$ cat src/rtl/jump_pkg.sv
// jump_pkg - shared definitions for the jump game control core.
// Holds the 4-bit state codes (also decoded by the seven-segment stage,
// which spells "DEAD" for code 7), saturation limits for the score and
// charge counters, and the charge-to-distance conversion helper.
package jump_pkg;

  // Code 6 is deliberately left unused.
  typedef enum logic [3:0] {
    ST_IDLE   = 4'd0,
    ST_READY  = 4'd1,
    ST_CHARGE = 4'd2,
    ST_JUMP   = 4'd3,
    ST_LAND   = 4'd4,
    ST_SCORE  = 4'd5,
    ST_DEAD   = 4'd7
  } state_t;

  localparam logic [9:0] SCORE_MAX  = 10'd1023;
  localparam logic [9:0] CHARGE_MAX = 10'd1023;

  // Scale the hold time down to a distance; clamp to the 8-bit range.
  function automatic logic [7:0] charge_to_dist(input logic [9:0] charge,
                                                input int        shift);
    logic [9:0] scaled;
    scaled = charge >> shift;
    return (scaled > 10'd255) ? 8'hFF : scaled[7:0];
  endfunction

endpackage

$ cat src/rtl/jump_ctrl_btn_edge.sv
// btn_edge - registers the debounced button level and reports edges.
// Ports:
//   clk, rst  system clock, synchronous active-high reset
//   btn       debounced button level (1 = pressed)
//   rise      btn went 0 -> 1 (btn & ~btn_q)
//   fall      btn went 1 -> 0 (~btn & btn_q)
module btn_edge (
  input  logic clk,
  input  logic rst,
  input  logic btn,
  output logic rise,
  output logic fall
);

  logic btn_q;

  // Previous-cycle copy of the button level.
  always_ff @(posedge clk) begin
    if (rst) btn_q <= 1'b0;
    else     btn_q <= btn;
  end

  assign rise = btn & ~btn_q;
  assign fall = ~btn & btn_q;

endmodule

$ cat src/rtl/jump_ctrl.sv
// jump_ctrl - game-control core of the jump game.
// Measures the button hold time, converts it into a jump distance, judges
// the landing against the platform gap and keeps score / best score.
// Ports:
//   clk, rst   system clock, synchronous active-high reset
//   tick       1 kHz single-cycle enable strobe
//   btn        debounced button level (1 = pressed)
//   gap        distance to next platform, valid with gap_valid
//   gap_valid  platform generator presents gap
//   gap_req    registered request for a new gap
//   score      current score (saturating, 10 bits)
//   best       highest score seen at any death
//   state      4-bit state code for the display
//   jump_dist  distance of the most recent jump
module jump_ctrl
  import jump_pkg::*;
#(
  parameter int DIST_SHIFT = 2,
  parameter int AIR_TICKS  = 300,
  parameter int TOL        = 3
) (
  input  logic       clk,
  input  logic       rst,
  input  logic       tick,
  input  logic       btn,
  input  logic [7:0] gap,
  input  logic       gap_valid,
  output logic       gap_req,
  output logic [9:0] score,
  output logic [9:0] best,
  output logic [3:0] state,
  output logic [7:0] jump_dist
);

  localparam logic [15:0] AIR_LAST = 16'(AIR_TICKS - 1);
  localparam logic [8:0]  TOL_9    = 9'(TOL);

  state_t      cur;
  logic [9:0]  charge;
  logic [15:0] air_cnt;
  logic [7:0]  gap_q;
  logic        scored;
  logic        rise;
  logic        fall;

  logic [8:0]  diff;
  logic [8:0]  mag;
  logic        land_ok;
  logic [10:0] score_sum;
  logic [9:0]  score_next;

  btn_edge u_btn_edge (
    .clk  (clk),
    .rst  (rst),
    .btn  (btn),
    .rise (rise),
    .fall (fall)
  );

  // Landing judge: 9-bit difference so a short jump shows up as a negative
  // value whose magnitude is taken before comparing with the tolerance.
  assign diff    = {1'b0, jump_dist} - {1'b0, gap_q};
  assign mag     = diff[8] ? (9'd0 - diff) : diff;
  assign land_ok = (mag <= TOL_9);

  // A perfect landing is worth two points, a near one a single point.
  assign score_sum  = {1'b0, score} + ((jump_dist == gap_q) ? 11'd2 : 11'd1);
  assign score_next = (score_sum > {1'b0, SCORE_MAX}) ? SCORE_MAX : score_sum[9:0];

  assign state = cur;

  // Game FSM with its counters and registered outputs. gap_req is raised on
  // entry to IDLE/SCORE and dropped on the cycle after gap_valid is seen.
  // 'scored' makes the SCORE increment happen once while waiting for a gap.
  always_ff @(posedge clk) begin
    if (rst) begin
      cur       <= ST_IDLE;
      score     <= 10'd0;
      best      <= 10'd0;
      jump_dist <= 8'd0;
      gap_req   <= 1'b0;
      charge    <= 10'd0;
      air_cnt   <= 16'd0;
      gap_q     <= 8'd0;
      scored    <= 1'b0;
    end else begin
      case (cur)
        ST_IDLE: begin
          score <= 10'd0;
          if (!gap_req) begin
            gap_req <= 1'b1;
          end else if (gap_valid) begin
            gap_q   <= gap;
            gap_req <= 1'b0;
            cur     <= ST_READY;
          end
        end

        ST_READY: begin
          if (rise) begin
            charge <= 10'd0;
            cur    <= ST_CHARGE;
          end
        end

        ST_CHARGE: begin
          // A release always wins over a coincident tick.
          if (fall) begin
            jump_dist <= charge_to_dist(charge, DIST_SHIFT);
            air_cnt   <= 16'd0;
            cur       <= ST_JUMP;
          end else if (tick && charge != CHARGE_MAX) begin
            charge <= charge + 10'd1;
          end
        end

        ST_JUMP: begin
          if (tick) begin
            if (air_cnt == AIR_LAST) begin
              air_cnt <= 16'd0;
              cur     <= ST_LAND;
            end else begin
              air_cnt <= air_cnt + 16'd1;
            end
          end
        end

        ST_LAND: begin
          if (land_ok) begin
            gap_req <= 1'b1;
            cur     <= ST_SCORE;
          end else begin
            cur <= ST_DEAD;
          end
        end

        ST_SCORE: begin
          if (!scored) begin
            score  <= score_next;
            scored <= 1'b1;
          end
          if (gap_req && gap_valid) begin
            gap_q   <= gap;
            gap_req <= 1'b0;
            scored  <= 1'b0;
            cur     <= ST_READY;
          end
        end

        ST_DEAD: begin
          if (score > best) best <= score;
          if (rise) begin
            score <= 10'd0;
            cur   <= ST_IDLE;
          end
        end

        default: cur <= ST_IDLE;
      endcase
    end
  end

endmodule

$ cat config.mk
export PLATFORM = ihp-sg13g2
export DESIGN_NAME = jump_ctrl
export DESIGN_NICKNAME = d
export VERILOG_FILES = /design/src/rtl/jump_pkg.sv /design/src/rtl/jump_ctrl_btn_edge.sv /design/src/rtl/jump_ctrl.sv
export SDC_FILE = /design/constraint.sdc
export NUM_CORES = 1
export LEC_CHECK = 0
export ABC_AREA = 1
export BUFFER_PORTS_ARGS = -buffer_cell sg13g2_buf_4
export CAP_MARGIN = 5
export CORE_MARGIN = 17
export CORE_UTILIZATION = 40
export DETAILED_ROUTE_END_ITERATION = 10
export PLACE_DENSITY = 0.69
export SETUP_SLACK_MARGIN = 0.3
export SLEW_MARGIN = 5
export SYNTH_ARGS = -nofsm -noshare
export SYNTH_HDL_FRONTEND = slang
export SYNTH_SLANG_ARGS = --single-unit
$ cat constraint.sdc
create_clock -name clk -period 4.1 [get_ports clk]
set_clock_uncertainty 0.15 [all_clocks]
set_input_delay 0 -clock clk [delete_from_list [all_inputs] [get_ports clk]]
set_output_delay 0 -clock clk [all_outputs]
set_load 0.005 [all_outputs]
$ cat ihp-sg13g2_excerpts/config.mk
# Excerpt of ihp-sg13g2/config.mk
# A value set with ?= is a default, which the design's own settings replace.
export DONT_USE_CELLS += \
sg13g2_lgcp_1 \
sg13g2_sighold \
sg13g2_slgcp_1 \
sg13g2_dfrbp_2
export CORE_MARGIN ?= 17.5
export PLACE_DENSITY ?= 0.65
export MIN_ROUTING_LAYER    ?= Metal2
export MAX_ROUTING_LAYER    ?= Metal5
$ cat ihp-sg13g2_excerpts/tech.lef
# Excerpt of ihp-sg13g2/lef/sg13g2_tech.lef
LAYER Metal1
  TYPE ROUTING ;
  DIRECTION HORIZONTAL ;
  PITCH 0.42 ;
  WIDTH 0.16 ;
END Metal1
LAYER Metal2
  TYPE ROUTING ;
  DIRECTION VERTICAL ;
  PITCH 0.48 ;
  WIDTH 0.20 ;
END Metal2
LAYER Metal3
  TYPE ROUTING ;
  DIRECTION HORIZONTAL ;
  PITCH 0.42 ;
  WIDTH 0.20 ;
END Metal3
LAYER Metal4
  TYPE ROUTING ;
  DIRECTION VERTICAL ;
  PITCH 0.48 ;
  WIDTH 0.20 ;
END Metal4
LAYER Metal5
  TYPE ROUTING ;
  DIRECTION HORIZONTAL ;
  PITCH 0.42 ;
  WIDTH 0.20 ;
END Metal5
# Excerpt of ihp-sg13g2/lef/sg13g2_stdcell.lef
SITE CoreSite
  CLASS CORE ;
  SIZE 0.48 BY 3.78 ;
END CoreSite
$ cat ihp-sg13g2_excerpts/setRC.tcl
# Excerpt of ihp-sg13g2/setRC.tcl
# kohm/um and pF/um, for estimates until the routed wires are extracted.
set_layer_rc -layer Metal2 -resistance 2.53519E-03 -capacitance 1.69121E-04
set_layer_rc -layer Metal3 -resistance 1.54329E-03 -capacitance 1.82832E-04
set_layer_rc -layer Metal4 -resistance 6.31424E-04 -capacitance 1.66454E-04
set_layer_rc -layer Metal5 -resistance 6.84051E-04 -capacitance 8.57431E-05
set_wire_rc -signal -resistance 2.07259E-03 -capacitance 1.73072E-04
set_wire_rc -clock -resistance 2.48603E-03 -capacitance 1.44812E-04
$ cat ihp-sg13g2_excerpts/cells.lib
/* Parts of the Liberty data used for synthesis and timing (excerpt, values as in the source). It
   holds, for a selection of cell families, the type with the most total area after synthesis of run
   1. It also covers part of the worst setup path after synthesis of run 1. Some of that path's arcs
   have their delay table, in full. Other cells, attributes and tables are omitted. */
/* ihp-sg13g2/lib/sg13g2_stdcell_typ_1p20V_25C.lib */
library (sg13g2_stdcell_typ_1p20V_25C) {
  delay_model : table_lookup;
  capacitive_load_unit (1,pf);
  leakage_power_unit : "1pW";
  time_unit : "1ns";
  voltage_unit : "1V";
  input_threshold_pct_fall : 50;
  input_threshold_pct_rise : 50;
  nom_temperature : 25;
  nom_voltage : 1.2;
  output_threshold_pct_fall : 50;
  output_threshold_pct_rise : 50;
  slew_lower_threshold_pct_fall : 20;
  slew_lower_threshold_pct_rise : 20;
  slew_upper_threshold_pct_fall : 80;
  slew_upper_threshold_pct_rise : 80;
  operating_conditions (sg13g2_stdcell_typ_1p20V_25C) {
    process : 1;
    temperature : 25;
    voltage : 1.2;
  }
  lu_table_template (TIMING_DELAY_7x7ds1) {
    variable_1 : input_net_transition;
    variable_2 : total_output_net_capacitance;
  }
  cell (sg13g2_a21oi_1) {
    area : 9.072;
    cell_leakage_power : 114.477;
    pin (Y) {
      direction : "output";
      function : "!((A1*A2)+B1)";
    }
    pin (A1) {
      direction : "input";
      capacitance : 0.00301392;
    }
    pin (A2) {
      direction : "input";
      capacitance : 0.00304949;
    }
    pin (B1) {
      direction : "input";
      capacitance : 0.00287829;
    }
  }
  cell (sg13g2_a21oi_2) {
    area : 14.5152;
    pin (Y) {
      direction : "output";
      function : "!((A1*A2)+B1)";
      timing () {
        related_pin : "A1";
        timing_sense : negative_unate;
        timing_type : combinational;
        cell_rise (TIMING_DELAY_7x7ds1) {
          index_1 ("0.0186, 0.0966, 0.174, 0.3294, 0.6408, 1.263, 2.5074");
          index_2 ("0.001, 0.0468, 0.078, 0.1296, 0.216, 0.36, 0.6");
          values ( \
            "0.0426892, 0.17852, 0.269002, 0.418546, 0.668609, 1.08553, 1.78121", \
            "0.0672979, 0.210893, 0.301835, 0.45173, 0.702437, 1.11971, 1.81559", \
            "0.0802396, 0.238021, 0.330107, 0.480263, 0.7311, 1.14825, 1.84389", \
            "0.0951889, 0.285704, 0.384, 0.537452, 0.789222, 1.20678, 1.90207", \
            "0.110399, 0.361723, 0.476112, 0.64425, 0.905577, 1.32634, 2.02224", \
            "0.124845, 0.46811, 0.612654, 0.813549, 1.10723, 1.55231, 2.25791", \
            "0.1438, 0.608124, 0.804323, 1.06648, 1.4228, 1.93615, 2.69882" \
          );
        }
      }
    }
    pin (A1) {
      direction : "input";
      capacitance : 0.00581304;
    }
    pin (A2) {
      direction : "input";
      capacitance : 0.00608028;
    }
    pin (B1) {
      direction : "input";
      capacitance : 0.00564011;
    }
  }
  cell (sg13g2_buf_4) {
    area : 14.5152;
    pin (X) {
      direction : "output";
      function : "A";
      timing () {
        related_pin : "A";
        timing_sense : positive_unate;
        timing_type : combinational;
        cell_fall (TIMING_DELAY_7x7ds1) {
          index_1 ("0.0186, 0.0966, 0.174, 0.3294, 0.6408, 1.263, 2.5074");
          index_2 ("0.001, 0.0936, 0.156, 0.2592, 0.432, 0.72, 1.2");
          values ( \
            "0.0624446, 0.126646, 0.162059, 0.219971, 0.3164, 0.47678, 0.744084", \
            "0.0998451, 0.165055, 0.200625, 0.258456, 0.354944, 0.515315, 0.782426", \
            "0.124525, 0.191821, 0.227359, 0.285247, 0.381483, 0.541902, 0.809068", \
            "0.159644, 0.231784, 0.267445, 0.325087, 0.421314, 0.581694, 0.848629", \
            "0.206049, 0.287523, 0.324136, 0.381138, 0.476863, 0.636349, 0.903047", \
            "0.260422, 0.356317, 0.393672, 0.451581, 0.546171, 0.704788, 0.970741", \
            "0.316414, 0.433542, 0.476436, 0.536923, 0.632485, 0.792146, 1.05667" \
          );
        }
      }
    }
    pin (A) {
      direction : "input";
      capacitance : 0.00370215;
    }
  }
  cell (sg13g2_dfrbpq_1) {
    area : 48.9888;
    cell_leakage_power : 510.516;
    pin (Q) {
      direction : "output";
      function : "IQ";
    }
    pin (CLK) {
      direction : "input";
      capacitance : 0.00276968;
    }
    pin (D) {
      direction : "input";
      capacitance : 0.00141962;
    }
    pin (RESET_B) {
      direction : "input";
      capacitance : 0.00508666;
    }
    ff (IQ,IQN) {
      clear : "RESET_B'";
      clocked_on : "CLK";
      next_state : "D";
    }
  }
  cell (sg13g2_nand2_1) {
    area : 7.2576;
    cell_leakage_power : 81.2456;
    pin (Y) {
      direction : "output";
      function : "!(A*B)";
    }
    pin (A) {
      direction : "input";
      capacitance : 0.00288593;
    }
    pin (B) {
      direction : "input";
      capacitance : 0.00297812;
    }
  }
  cell (sg13g2_nor2b_2) {
    area : 12.7008;
    pin (Y) {
      direction : "output";
      function : "!(A+!B_N)";
      timing () {
        related_pin : "B_N";
        timing_sense : positive_unate;
        timing_type : combinational;
        cell_rise (TIMING_DELAY_7x7ds1) {
          index_1 ("0.0186, 0.0966, 0.174, 0.3294, 0.6408, 1.263, 2.5074");
          index_2 ("0.001, 0.0468, 0.078, 0.1296, 0.216, 0.36, 0.6");
          values ( \
            "0.0785573, 0.213982, 0.30378, 0.452294, 0.700361, 1.11411, 1.80351", \
            "0.116584, 0.252127, 0.34221, 0.490906, 0.739416, 1.15316, 1.84362", \
            "0.14183, 0.278166, 0.368214, 0.51686, 0.765546, 1.17908, 1.86885", \
            "0.178896, 0.316831, 0.406917, 0.555457, 0.803968, 1.21797, 1.90772", \
            "0.230183, 0.372619, 0.462722, 0.611102, 0.859727, 1.27363, 1.96328", \
            "0.299348, 0.451771, 0.541562, 0.690273, 0.938432, 1.35275, 2.04218", \
            "0.39223, 0.563752, 0.653312, 0.801278, 1.05065, 1.46385, 2.15312" \
          );
        }
      }
    }
    pin (A) {
      direction : "input";
      capacitance : 0.00567165;
    }
    pin (B_N) {
      direction : "input";
      capacitance : 0.00268047;
    }
  }
}
; Cells and area after synthesis of run 1, for the excerpt's cell types
[synth_cell_usage]
columns = cell_type, count, total_area_um2
row1 = dfrbpq_1, 68, 3331.2
row2 = a21oi_1, 58, 526.2
row3 = nand2_1, 66, 479.0
row4 = a21oi_2, 8, 116.1
row5 = buf_4, 6, 87.1
row6 = nor2b_2, 6, 76.2
row7 = other types (27), 346, 3069.7
row8 = total, 558, 7685.6

; Slew, load and delay along the worst setup path after synthesis of run 1
; Ideal clock, no wire load.
[synth_path_start]
path_kind = register -> register
launch_clock_arrival_ns = 0.0000
[synth_path_arcs]
columns = cell_type, pins, edge_in_out, in_slew_ns, output_load_pF, cell_delay_ns, out_arrival_ns
row1 = dfrbpq_1, CLK to Q, rise to fall, 0.0000, 0.0168, 0.1839, 0.1839
row2 = xor2_1, A to X, fall to fall, 0.0597, 0.0115, 0.1321, 0.3160
row3 = nor2_2, A to Y, fall to rise, 0.0918, 0.0056, 0.0766, 0.3926
row4 = nor2b_2, B_N to Y, rise to rise, 0.0483, 0.0122, 0.1260, 0.5186
row5 = nand2_2, A to Y, rise to fall, 0.0711, 0.0106, 0.0658, 0.5844
row6 = nand2_2, A to Y, fall to rise, 0.0522, 0.0108, 0.0448, 0.6292
row7 = nand2_2, A to Y, rise to fall, 0.0416, 0.0105, 0.0561, 0.6853
row8 = nor2_2, B to Y, fall to rise, 0.0529, 0.0108, 0.0725, 0.7578
row9 = nand2_2, A to Y, rise to fall, 0.0673, 0.0105, 0.0644, 0.8223
row10 = nor2_2, B to Y, fall to rise, 0.0515, 0.0108, 0.0720, 0.8943
row11 = nand2_2, A to Y, rise to fall, 0.0671, 0.0133, 0.0713, 0.9656
row12 = nor3_2, C to Y, fall to rise, 0.0590, 0.0084, 0.0926, 1.0581
row13 = nand3_1, A to Y, rise to fall, 0.0943, 0.0036, 0.0854, 1.1435
row14 = buf_4, A to X, fall to fall, 0.0668, 0.0440, 0.1156, 1.2592
row15 = nand2_2, A to Y, fall to rise, 0.0488, 0.0057, 0.0353, 1.2945
row16 = nand2_2, A to Y, rise to fall, 0.0330, 0.0059, 0.0427, 1.3372
row17 = a21oi_2, A1 to Y, fall to rise, 0.0395, 0.0014, 0.0505, 1.3877
[synth_capture]
arrival_ns = 1.3877
required_ns = 3.8255
slack_ns = 2.4378

==> metrics.md, run 1 <==
| Metric | Value |
|---|---|
| Total die area | `about 0.030 mm2` |
| Area grow syn2layout | `22.0%` |
| Netlist area before placement | `roughly 0.0077 mm2` |
| Final clock period utilization by the worst path | `0.537` |
| Routed Metal4 length | `275 um` |
| RSZ-0062 raised after global routing | `no` |
| Final wirelength | `approximately 14000 um` |
| Final cell area excluding filler cells | `0.00938 mm2` |
| Maximum vdd ir drop | `10800 uV` |
| Count of routing violations after the opening detailed-route iteration | `181` |
| Worst Reg-to-Reg Cells | `15` |
| Data required time of the worst path | `4160 ps` |
| Synth Instances | `between 500 and 600` |
| Worst reg2reg endpoint | `score[3]` |
| DP Wirelength | `about 11000 um` |
| Yosys warnings | `1` |
| Total length of routed Metal3 wires | `roughly 6000 um` |
| Antenna diode count | `0` |
| Number of top-level design ports | `46` |
| Pins over their fanout limit | `1` |
| Largest fanout on the critical path | `8` |
| Arrival time at the worst endpoint | `approximately 2300 ps` |
| ANT nets after route | `0` |
| Hold endpoint | `u_btn_edge.btn_q` |
| Min-delay src | `btn` |
| Number of tap cells inserted | `0` |
| RD Place Congestion | `around 0.46` |
| Die boundary width | `~170 um` |
| Num CTS Buffers | `17` |
| Die height | `approximately 170 um` |
| Overall routing resource usage | `0.0674` |
| Worst Setup End Kind | `flip-flop` |
| Total of flip-flops plus latches after synthesis | `68` |
| Hold Path Class | `input pin to flip-flop` |
| Avg Inst Size Synth | `13.8 um2` |
| Maximum number of pins on one net before global-route repair | `17` |
| Share of final-layout standard cells stronger than drive strength 1 | `0.195` |
| P_leak | `roughly 630 nW` |
| Number of vias per cell | `roughly 5.4` |
| Std-Cell Rows | `36` |
| Setup violations, final | `0` |
| Pre-Repair DR Iteration Count | `6` |
| Crit path kind | `flip-flop to flip-flop` |
| Maximum capacitance violations | `0` |
| Non-filler instance count after layout | `711` |
| Fmax | `roughly 450 MHz` |
| Worst Setup Start Kind | `flip-flop` |
| Synth area leaders | `dfrbpq_1, a21oi_1, nand2_1, o21ai_1, inv_1` |
| Setup ws final | `1900 ps` |
| Effective utilization at floorplan | `0.409` |
| Number of fill cells | `~1100` |
| Longest Clk Path Bufs | `2` |
| Metal2 layer wirelength in the final routing | `just under 8000 um` |
| H-tree depth | `4` |
| Relative slew slack | `0.811` |
| Fraction of the yosys area taken by sequential cells | `0.433` |
| # port buffers | `44` |
| Antenna violations before repair | `0` |
| Dpl ws | `1930 ps` |
| Skew-Pair Late Insertion Delay | `330 ps` |
| Worst reg2reg setup slack | `approximately 1900 ps` |
| Slew of the pin with the lowest slew margin | `473 ps` |
| Reg-to-reg startpoint | `jump_dist[3]` |
| Cell count of the worst hold path | `4` |
| Count leader, synth | `inv_1` |
| Violated checks | `max-fanout violations` |
| Cell type with the highest aggregate area in the netlist | `dfrbpq_1` |
| Root buffer cell | `buf_4` |
| CTS sink cnt | `slightly below 70` |
| Floorplan core area | `about 0.019 mm2` |
| Clock tree from TritonCTS | `done` |
| Number of hold violations in the final report | `0` |
| DP Cell Count | `about 670` |
| Number of slew-limit violations in the final report | `0` |
| GRT Residual Overflow | `0` |
| Number of global-route vias before repair | `3900` |
| Routed vias | `between 3000 and 4000` |
| Area occupied by registers | `between 0.003 and 0.004 mm2` |
| Routed wirelength normalized by instance count | `approximately 20 um` |
| Cell Area, Placed | `just under 0.009 mm2` |
| Run status | `complete, but fails checks` |
| Post-Route Setup TNS | `0 ps` |
| Post-layout minimum cycle time | `around 2200 ps` |
| Register clock-pin slew on the reported worst setup and hold paths | `approximately 30 ps` |
| Post-CTS resize count | `0` |
| Top_reg_cell synth | `dfrbpq_1` |
| Distinct cells, synth | `33` |
| Most used standard cells in the synthesized netlist | `inv_1, dfrbpq_1, nand2_1, a21oi_1, nor2_1` |
| First-pass GRT wire length | `23400 um` |
| Portion of synthesized cell area occupied by the leading cell type | `0.433` |
| Multi-input gate area in the final layout | `~0.0036 mm2` |
| DRC Markers | `0` |
| Pwr/cell area | `approximately 220 mW/mm2` |
| Total number of nets in the final design | `between 700 and 800` |
worst max path at each step:
| stage | startpoint | cells after the start | slack (ps) | endpoint |
|---|---|---|---|---|
| 2_1_floorplan | jump_dist[3] | 16 | 2440 | score[1] |
| 3_3_place_gp | jump_dist[1] | 18 | 2030 | score[0] |
| 3_5_place_dp | jump_dist[1] | 18 | 1930 | score[3] |
| 4_1_cts | jump_dist[1] | 18 | 1900 | score[3] |
| 5_1_grt | jump_dist[1] | 18 | 1720 | score[5] |
| 6_report | jump_dist[3] | 15 | 1900 | score[3] |
area by class of cell:
type | instances | share of cell area
Timing Repair Buffer | 77 | 0.107
Sequential cell | 68 | 0.355
Clock inverter | 12 | 0.00696
Tie cell | 69 | 0.0534
Multi-Input combinational cell | 382 | 0.382
Clock buffer | 17 | 0.0418
Inverter | 86 | 0.0536
critical path: stages, from the launching register on:
cell	delay [ps]
dfrbpq_1	240
xor2_1	150
nor2_2	90
nor2b_2	150
nand2_2	90
nand2_2	50
nand2_2	70
nor2_2	90
nand2_2	70
nor2_2	80
nand2_2	80
nor3_2	110
nand3_1	420
nand2_2	100
nand2_2	70
a21oi_2	60
stage by stage:
step            util  total power, mW  hold WS [ps]
3_3_place_gp   0.462             1.53          4.08
6_report       0.499             2.05          80.2
3_5_place_dp   0.462             1.55          11.1
5_1_grt        0.499             2.17          85.0
4_1_cts        0.499             2.07          73.2
2_1_floorplan      -             1.44         -58.4
per-layer routing:
layer,vias to the layer above,part of all wire,GRT usage
Metal5,-,0,0
Metal4,0,0.019,0.00107
Metal3,62,0.42,0.101
Metal2,1699,0.56,0.175
Metal1,2092,-,-
what timing repair did:
item	4_1_cts	5_1_grt
endpoints found under the hold margin	50	0
setup buffers	0	0
hold buffers	14	0
state kept, by name, summed over array words and instances (netlist names):
signal,cells
score,10
best,10
charge,10
u_btn_edge.btn_q,1
jump_dist,8
state,3
gap_req,1
scored,1
gap_q,8
air_cnt,16
power by group:
| part | total, mW | internal [mW] | switching, mW |
|---|---|---|---|
| Combinational | 0.536 | 0.209 | 0.327 |
| Sequential | 1.02 | 0.980 | 0.0387 |
| Clock | 0.500 | 0.303 | 0.197 |
| Total | 2.05 | 1.49 | 0.563 |
logic make-up (layout without fill, tap and decap cells):
logic type,after synthesis,in the layout,share of synthesized area
xor+xnor,14,14,0.0264
flops,68,68,0.433
buf+inv,106,192,0.0987
other cells,2,69,0.00189
compound gates,128,128,0.161
simple gates,240,240,0.279
cell usage in the layout (no fill, tap or decap), drive strengths merged:
cell type	Yosys	layout
xnor2	10	10
xor2	4	4
nor2b	11	11
buf	20	80
nand4	7	7
nand3b	1	1
dlygate4sd3	0	14
tielo	1	1
and3	2	2
nor3	23	23
dfrbpq	68	68
o21ai	52	52
a22oi	6	6
tiehi	1	68
nand2	101	101
inv	86	98
nand3	14	14
a21oi	66	66
nand2b	8	8
nor2	64	64
and2	3	3
a221oi	4	4
nor4	6	6
Note: power is estimated with default switching activity, not from simulation.
==> run 2, diff against run 1 <==
--- a/config.mk
+++ b/config.mk
@@ -5,13 +5,13 @@
 export SDC_FILE = /design/constraint.sdc
 export NUM_CORES = 1
 export LEC_CHECK = 0
-export ABC_AREA = 1
+export ABC_AREA = 0
 export BUFFER_PORTS_ARGS = -buffer_cell sg13g2_buf_4
 export CAP_MARGIN = 5
 export CORE_MARGIN = 17
 export CORE_UTILIZATION = 40
 export DETAILED_ROUTE_END_ITERATION = 10
-export PLACE_DENSITY = 0.69
+export PLACE_DENSITY = 0.71
 export SETUP_SLACK_MARGIN = 0.3
 export SLEW_MARGIN = 5
 export SYNTH_ARGS = -nofsm -noshare
==> constraint.sdc (replaced) <==
create_clock -name clk -period 1.8 [get_ports clk]
set_clock_uncertainty 0.15 [all_clocks]
set_input_delay 0 -clock clk [delete_from_list [all_inputs] [get_ports clk]]
set_output_delay 0 -clock clk [all_outputs]
set_load 0.005 [all_outputs]
==> run 2 against run 1 <==
Effect of this change: the flow still finishes with violations (max-fanout violations); critical path depth fell by 5; register-to-register slack worse by 1900 ps; die area rose by 5.3%; cell area increased by 19%; sequential share of layout area fell by 5.4 points; synthesized area is 6.6% higher; global-route usage rose by 0.61 points; maximum frequency increased by 24%; power grew to 2.6 times the previous value; utilization is 6.3 points higher; clock-buffer cell count rose by 3; worst setup slack worse by 1900 ps.
==> metrics.md, run 2 <==
| Metric | Value |
|---|---|
| Post-layout minimum cycle time | `1770 ps (-429 ps)` |
| CP bufs+invs | `1 (+1)` |
| Worst Setup End Kind | `flip-flop` |
| Worst reg2reg setup slack | `30 ps (-1870 ps)` |
| First-pass GRT wire length | `27000 um (+15%)` |
| Relative slew slack | `0.886 (+0.0752)` |
| Post-route total power | `5.34 mW (+160%)` |
| Routed vias | `4583 (+19%)` |
| Total number of nets in the final design | `798 (+12%)` |
| Non-filler instance count after layout | `798 (+12%)` |
| Yosys warnings | `1 (unchanged)` |
| H-tree depth | `4 (unchanged)` |
| Post-Route Setup TNS | `0 ps (unchanged)` |
| DRC Markers | `0 (unchanged)` |
| # port buffers | `44 (unchanged)` |
| Clock tree from TritonCTS | `done` |
| Avg Inst Size Synth | `14.5 um2 (+5.3%)` |
| Routed wirelength normalized by instance count | `21.7 um (+8.8%)` |
| Final clock period utilization by the worst path | `0.984 (+0.447)` |
| Number of top-level design ports | `46 (unchanged)` |
| Portion of synthesized cell area occupied by the leading cell type | `0.407 (-0.0269)` |
| Cell type with the highest aggregate area in the netlist | `dfrbpq_1` |
| Maximum vdd ir drop | `10000 uV (-6.9%)` |
| Longest Clk Path Bufs | `2 (unchanged)` |
| Effective utilization at floorplan | `0.411 (+0.00239)` |
| Root buffer cell | `buf_8` |
| Fraction of the yosys area taken by sequential cells | `0.407 (-0.0269)` |
| Largest fanout on the critical path | `6 (-2)` |
| Slew of the pin with the lowest slew margin | `285 ps (-189 ps)` |
| Critical Path Source | `gap_q[1]` |
| Dpl ws | `-29.3 ps (-1950 ps)` |
| Number of tap cells inserted | `0 (unchanged)` |
| Top library cells by usage in the layout, fill and taps aside | `buf_1, tiehi, nor2_1` |
| Synth area leaders | `dfrbpq_1, a21oi_1, nor2_1, nand2_1, o21ai_1` |
| Maximum number of pins on one net before global-route repair | `17 (unchanged)` |
| Pre-Repair DR Iteration Count | `4 (-2)` |
| Critical path depth | `10 (-5)` |
| CTS sink cnt | `68 (unchanged)` |
| Pwr/cell area | `477 mW/mm2 (+120%)` |
| Arrival time at the worst endpoint | `1810 ps (-450 ps)` |
| Endpoint of the most critical setup path | `gap_req` |
| GRT Residual Overflow | `0 (unchanged)` |
| Num CTS Buffers | `17 (unchanged)` |
| Pins over their fanout limit | `1 (unchanged)` |
| Final Core Density | `0.562 (+0.0635)` |
| Maximum capacitance violations | `0 (unchanged)` |
| Number of vias per cell | `5.74 (+6.0%)` |
| Worst Setup Start Kind | `flip-flop` |
| Total length of routed Metal3 wires | `6590 um (+9.8%)` |
| Data required time of the worst path | `1830 ps (-2330 ps)` |
| Number of slew-limit violations in the final report | `0 (unchanged)` |
| Skew-Pair Late Insertion Delay | `300 ps (-30 ps)` |
| Delay of the slowest critical-path stage | `200 ps (-220 ps)` |
| Cells along the critical path | `nor2b_2 > o21ai_1 > a21o_2 > buf_1 > nand3_1 > a21o_1 > a221oi_1 > o21ai_1 > a22oi_1 > a21o_1` |
| DP Cell Count | `684 (+2.4%)` |
| Violated checks | `max-fanout violations` |
| Die height | `177 um (+2.6%)` |
| Number of hold violations in the final report | `0 (unchanged)` |
| Fmax | `565 MHz (+24%)` |
| Count of routing violations after the opening detailed-route iteration | `288 (+59%)` |
| Setup violations, final | `0 (unchanged)` |
| Run status | `complete, but fails checks` |
| Overall routing resource usage | `0.0734 (+0.00607)` |
| Total die area | `0.0314 mm2 (+5.3%)` |
| Hold Path Class | `input pin to flip-flop` |
| Netlist area before placement | `0.00819 mm2 (+6.6%)` |
| Antenna violations before repair | `0 (unchanged)` |
| Count leader, synth | `dfrbpq_1` |
| Kind of cell with the highest combined delay on the critical path | `compound AO/OA/AOI/OAI gates` |
| Floorplan core area | `0.0199 mm2 (+6.0%)` |
| ANT nets after route | `0 (unchanged)` |
| Worst hold slack | `96.7 ps (+16.6 ps)` |
| Antenna diode count | `0 (unchanged)` |
| Reg-to-reg startpoint | `gap_q[1]` |
| Metal2 layer wirelength in the final routing | `9970 um (+26%)` |
| Routed Metal4 length | `738 um (+170%)` |
| Total of flip-flops plus latches after synthesis | `68 (unchanged)` |
| Crit path kind | `flip-flop to flip-flop` |
| Worst reg2reg endpoint | `gap_req` |
| Synth Instances | `565 (+1.3%)` |
| Area grow syn2layout | `36.8%` |
| Register clock-pin slew on the reported worst setup and hold paths | `30 ps (about the same)` |
| Number of global-route vias before repair | `4383 (+12%)` |
| P_leak | `626 nW (-0.74%)` |
| Std-Cell Rows | `37 (+2.8%)` |
| Commonest non-fill, non-tap cell in the layout | `buf_1` |
| Share of final-layout standard cells stronger than drive strength 1 | `0.226 (+0.0301)` |
| Standard cell with the maximum stage delay on the critical path | `dfrbpq_2` |
| Number of fill cells | `1084 (-4.8%)` |
| Worst Reg-to-Reg Cells | `10 (-5)` |
| RSZ-0062 raised after global routing | `yes` |
| RD Place Congestion | `0.459 (-0.33%)` |
| Final wirelength | `17300 um (+22%)` |
| Top_reg_cell synth | `dfrbpq_1` |
| Setup ws final | `29.0 ps (-1870 ps)` |
| DP Wirelength | `11900 um (+6.2%)` |
| Distinct cells, synth | `37 (+12%)` |
| Largest register by flop count | `air_cnt` |
| Most used standard cells in the synthesized netlist | `dfrbpq_1, nor2_1, nand2_1, a21oi_1, o21ai_1` |
| Number of flip-flops in the largest register | `16 (unchanged)` |
| Final cell area excluding filler cells | `0.0112 mm2 (+19%)` |
| Die boundary width | `177 um (+2.6%)` |
| Cell Area, Placed | `0.00919 mm2 (+5.7%)` |
-- run 2: cell type report --
| type | count | area, um2 | share of cell area |
|---|---|---|---|
| clock inverter | 12 | 65.3 | 0.00583 |
| sequential | 68 | 3380 | 0.301 |
| timing repair buffer | 173 | 1860 | 0.166 |
| inverter | 24 | 134 | 0.0120 |
| clock buffer | 20 | 771 | 0.0688 |
| tie | 69 | 501 | 0.0447 |
| multi-input combinational | 432 | 4500 | 0.401 |
-- run 2: power by group --
group | total (mW) | switching, mW | internal (mW)
clock network | 1.94 | 0.574 | 1.37
registers | 2.20 | 0.0525 | 2.14
logic | 1.21 | 0.637 | 0.569
-- run 2: repair_timing --
action	4_1_cts	5_1_grt
endpoints found under the hold margin	37	0
hold buffers	13	0
setup buffers	37	32
pin swaps	45	62
endpoints found under the setup margin	45	52
gates resized for setup	50	60
-- run 2: cell families (layout without fill, tap and decap cells) --
group,count (synthesis),after routing,share of synthesized area
XOR/XNOR,30,30,0.0531
flip-flops,68,68,0.407
multiplexers,8,8,0.0177
buffers and inverters,63,229,0.0784
other,2,69,0.00177
AND/OR/NAND/NOR,274,274,0.298
AO/OA/AOI/OAI,120,120,0.145
-- run 2: tightest hold or removal path: stages --
cell and delay (ps):
dlygate4sd3_1 350, buf_4 120, nor2_1 40
-- run 2: metal layers --
metal	global-route usage	share of wire
Metal2	0.199	0.58
Metal3	0.104	0.38
Metal4	0.00187	0.043
Metal5	0	0.00040
-- run 2: worst min-delay path by stage --
| stage | start | to | slack (ps) | depth (start not counted) |
|---|---|---|---|---|
| floorplan | btn | u_btn_edge.btn_q | -60 | 1 |
| global placement | btn | u_btn_edge.btn_q | 20 | 2 |
| detailed placement | btn | u_btn_edge.btn_q | 20 | 2 |
| CTS | rst | charge[8] | 80 | 3 |
| global route | rst | charge[7] | 90 | 3 |
| finish | rst | charge[8] | 100 | 3 |
==> run 3, diff against run 2 <==
--- a/config.mk
+++ b/config.mk
@@ -8,10 +8,12 @@
 export ABC_AREA = 0
 export BUFFER_PORTS_ARGS = -buffer_cell sg13g2_buf_4
 export CAP_MARGIN = 5
+export CELL_PAD_IN_SITES_DETAIL_PLACEMENT = 1
+export CELL_PAD_IN_SITES_GLOBAL_PLACEMENT = 1
 export CORE_MARGIN = 17
 export CORE_UTILIZATION = 40
 export DETAILED_ROUTE_END_ITERATION = 10
-export PLACE_DENSITY = 0.71
+export PLACE_DENSITY = 0.85
 export SETUP_SLACK_MARGIN = 0.3
 export SLEW_MARGIN = 5
 export SYNTH_ARGS = -nofsm -noshare
==> run 3 against run 2 <==
Effect of this change: the flow finishes with violations (max-fanout violations, negative setup slack); global-route usage grew 1.5 points; wire length increased by 39%; cell count rose by 3.0%; first-iteration DRC count is 47% higher; sequential share of layout area is 0.51 points lower; clock power is 2% higher; sequential power is essentially flat; power grew 4.6%; utilization grew 1.0 points; worst setup slack got worse by 190 ps; largest power group unchanged.
==> metrics.md, run 3 (same netlist as run 2, synthesis figures left out) <==
| Metric | Value |
|---|---|
| ANT nets after route | `0 (unchanged)` |
| H-tree depth | `4 (unchanged)` |
| Worst reg2reg endpoint | `state[1]` |
| Number of hold violations in the final report | `0 (unchanged)` |
| Routed wirelength normalized by instance count | `29.3 um (+35%)` |
| Largest fanout on the critical path | `6 (unchanged)` |
| Number of tap cells inserted | `0 (unchanged)` |
| Total die area | `0.0314 mm2 (unchanged)` |
| Pwr/cell area | `490 mW/mm2 (+2.7%)` |
| CTS sink cnt | `68 (unchanged)` |
| DP Wirelength | `13400 um (+12%)` |
| Dpl ws | `-100 ps (-70.8 ps)` |
| Number of slew-limit violations in the final report | `0 (unchanged)` |
| Number of fill cells | `1370 (+26%)` |
| Pins over their fanout limit | `1 (unchanged)` |
| Routed vias | `5255 (+15%)` |
| Total number of nets in the final design | `822 (+3.0%)` |
| Number of vias per cell | `6.39 (+11%)` |
| DRC Markers | `0 (unchanged)` |
| Maximum vdd ir drop | `19300 uV (+92%)` |
| Final clock period utilization by the worst path | `1.09 (+0.104)` |
| Maximum number of pins on one net before global-route repair | `17 (unchanged)` |
| Worst Setup Start Kind | `flip-flop` |
| Post-route total power | `5.59 mW (+4.6%)` |
| Register clock-pin slew on the reported worst setup and hold paths | `30 ps (about the same)` |
| Antenna violations before repair | `0 (unchanged)` |
| Final wirelength | `24100 um (+39%)` |
| Largest register by flop count | `air_cnt` |
| Commonest non-fill, non-tap cell in the layout | `buf_1` |
| Hold Path Class | `input pin to flip-flop` |
| Crit path kind | `flip-flop to flip-flop` |
| P_leak | `513 nW (-18%)` |
| Delay of the slowest critical-path stage | `220 ps (+20 ps)` |
| Slew of the pin with the lowest slew margin | `343 ps (+57.8 ps)` |
| Post-layout minimum cycle time | `1960 ps (+187 ps)` |
| Setup ws final | `-158 ps (-187 ps)` |
| Standard cell with the maximum stage delay on the critical path | `dfrbpq_2` |
| Metal2 layer wirelength in the final routing | `13500 um (+35%)` |
| Top library cells by usage in the layout, fill and taps aside | `buf_1, tiehi, nor2_1` |
| Run status | `complete, but fails checks` |
| Count of routing violations after the opening detailed-route iteration | `424 (+47%)` |
| Maximum capacitance violations | `0 (unchanged)` |
| Total length of routed Metal3 wires | `8420 um (+28%)` |
| Worst reg2reg setup slack | `-160 ps (-190 ps)` |
| Cell with the most instances on the worst path | `o21ai_1` |
| Skew-Pair Late Insertion Delay | `300 ps (about the same)` |
| # port buffers | `44 (unchanged)` |
| Std-Cell Rows | `37 (unchanged)` |
| Worst Setup End Kind | `flip-flop` |
| Longest Clk Path Bufs | `2 (unchanged)` |
| RD Place Congestion | `0.459 (about the same)` |
| Violated checks | `max-fanout violations, negative setup slack` |
| Die height | `177 um (unchanged)` |
| Share of final-layout standard cells stronger than drive strength 1 | `0.227 (+0.00193)` |
| Relative slew slack | `0.863 (-0.0230)` |
| GRT Residual Overflow | `0 (unchanged)` |
| Setup violations, final | `2 (+2)` |
| Die boundary width | `177 um (unchanged)` |
| Fmax | `511 MHz (-9.6%)` |
| Floorplan core area | `0.0199 mm2 (unchanged)` |
| Antenna diode count | `0 (unchanged)` |
| Worst Reg-to-Reg Cells | `12 (+2)` |
| Data required time of the worst path | `1810 ps (-20 ps)` |
| First-pass GRT wire length | `32000 um (+19%)` |
| Pre-Repair DR Iteration Count | `5 (+1)` |
| Reg-to-reg startpoint | `gap_q[2]` |
| Effective utilization at floorplan | `0.411 (unchanged)` |
| Num CTS Buffers | `17 (unchanged)` |
| Number of top-level design ports | `46 (unchanged)` |
| Clock tree from TritonCTS | `done` |
| Number of global-route vias before repair | `4885 (+11%)` |
| RSZ-0062 raised after global routing | `yes` |
| Critical Path Source | `gap_q[2]` |
| Arrival time at the worst endpoint | `1960 ps (+150 ps)` |
| Cells along the critical path | `buf_1 > a221oi_1 > buf_2 > buf_1 > o21ai_1 > nand4_1 > nand4_1 > buf_2 > and2_1 > o21ai_1 > a22oi_1 > o21ai_1` |
| Number of flip-flops in the largest register | `16 (unchanged)` |
| Routed Metal4 length | `2150 um (+190%)` |
| Endpoint of the most critical setup path | `state[1]` |
| Root buffer cell | `buf_8` |
| Max Used Layer | `Metal5` |
| Area grow syn2layout | `39.3%` |
| Overall routing resource usage | `0.0885 (+0.0151)` |
## run 3: cell count changes in the layout (fill, tap and decap cells not counted), moves of 2 or more
cell | before | now
dfrbpq_1 | 43 | 41
nand2_2 | 9 | 11
a21oi_1 | 38 | 35
a21oi_2 | 13 | 16
nand2_1 | 46 | 44
buf_1 | 93 | 116
dfrbpq_2 | 25 | 27
## run 3: stage by stage
stage | utilization | instance area, um2 | setup TNS (ps) | hold WS [ps] | std cells
floorplan | - | 8730 | 0 | -61.1 | 632
global placement | 0.462 | 9210 | 0 | 15.2 | 687
detailed placement | 0.462 | 9210 | -302 | 17.6 | 687
CTS | 0.542 | 10800 | 0 | 96.5 | 775
global route | 0.572 | 11400 | -1240 | 91.5 | 822
finish | 0.572 | 11400 | -316 | 97.3 | 822
## run 3: worst min-delay path by stage
stage,from,end,slack (ps),depth (start not counted)
floorplan,btn,u_btn_edge.btn_q,-60,1
global placement,btn,u_btn_edge.btn_q,20,2
detailed placement,btn,u_btn_edge.btn_q,20,2
CTS,gap[5],gap_q[5],100,4
global route,gap[5],gap_q[5],90,4
finish,gap[5],gap_q[5],100,4
## run 3: layout make-up
type	instances	area, um2	area share
tie	69	501	0.0439
sequential	68	3380	0.296
inverter	24	140	0.0122
clock inverter	12	65.3	0.00572
clock buffer	20	771	0.0676
timing repair buffer	197	2050	0.180
multi-input combinational	432	4500	0.394
## run 3: power by group
part           total, mW  switching, mW  internal [mW]
registers           2.20         0.0621           2.14
logic               1.41          0.770          0.636
clock network       1.98          0.610           1.37
total               5.59           1.44           4.15
## run 3: what timing repair did
action | in CTS | in global routing
hold endpoints to repair | 43 | 0
hold buffers | 13 | 0
setup buffers | 43 | 47
gates resized for setup | 57 | 54
pin swaps | 45 | 47
gates cloned | 0 | 0
endpoints found under the setup margin | 44 | 47
## run 3: routing by layer
layer	track usage	vias up
Metal5	0	-
Metal2	0.249	2546
Metal3	0.119	289
Metal1	-	2412
Metal4	0.00144	8
## run 3: critical path, delay by kind of cell (launching register included)
family	cells	cell delay [ps]
AO/OA/AOI/OAI	5	700
buffers and inverters	4	450
AND/OR/NAND/NOR	3	290
flip-flops	1	220
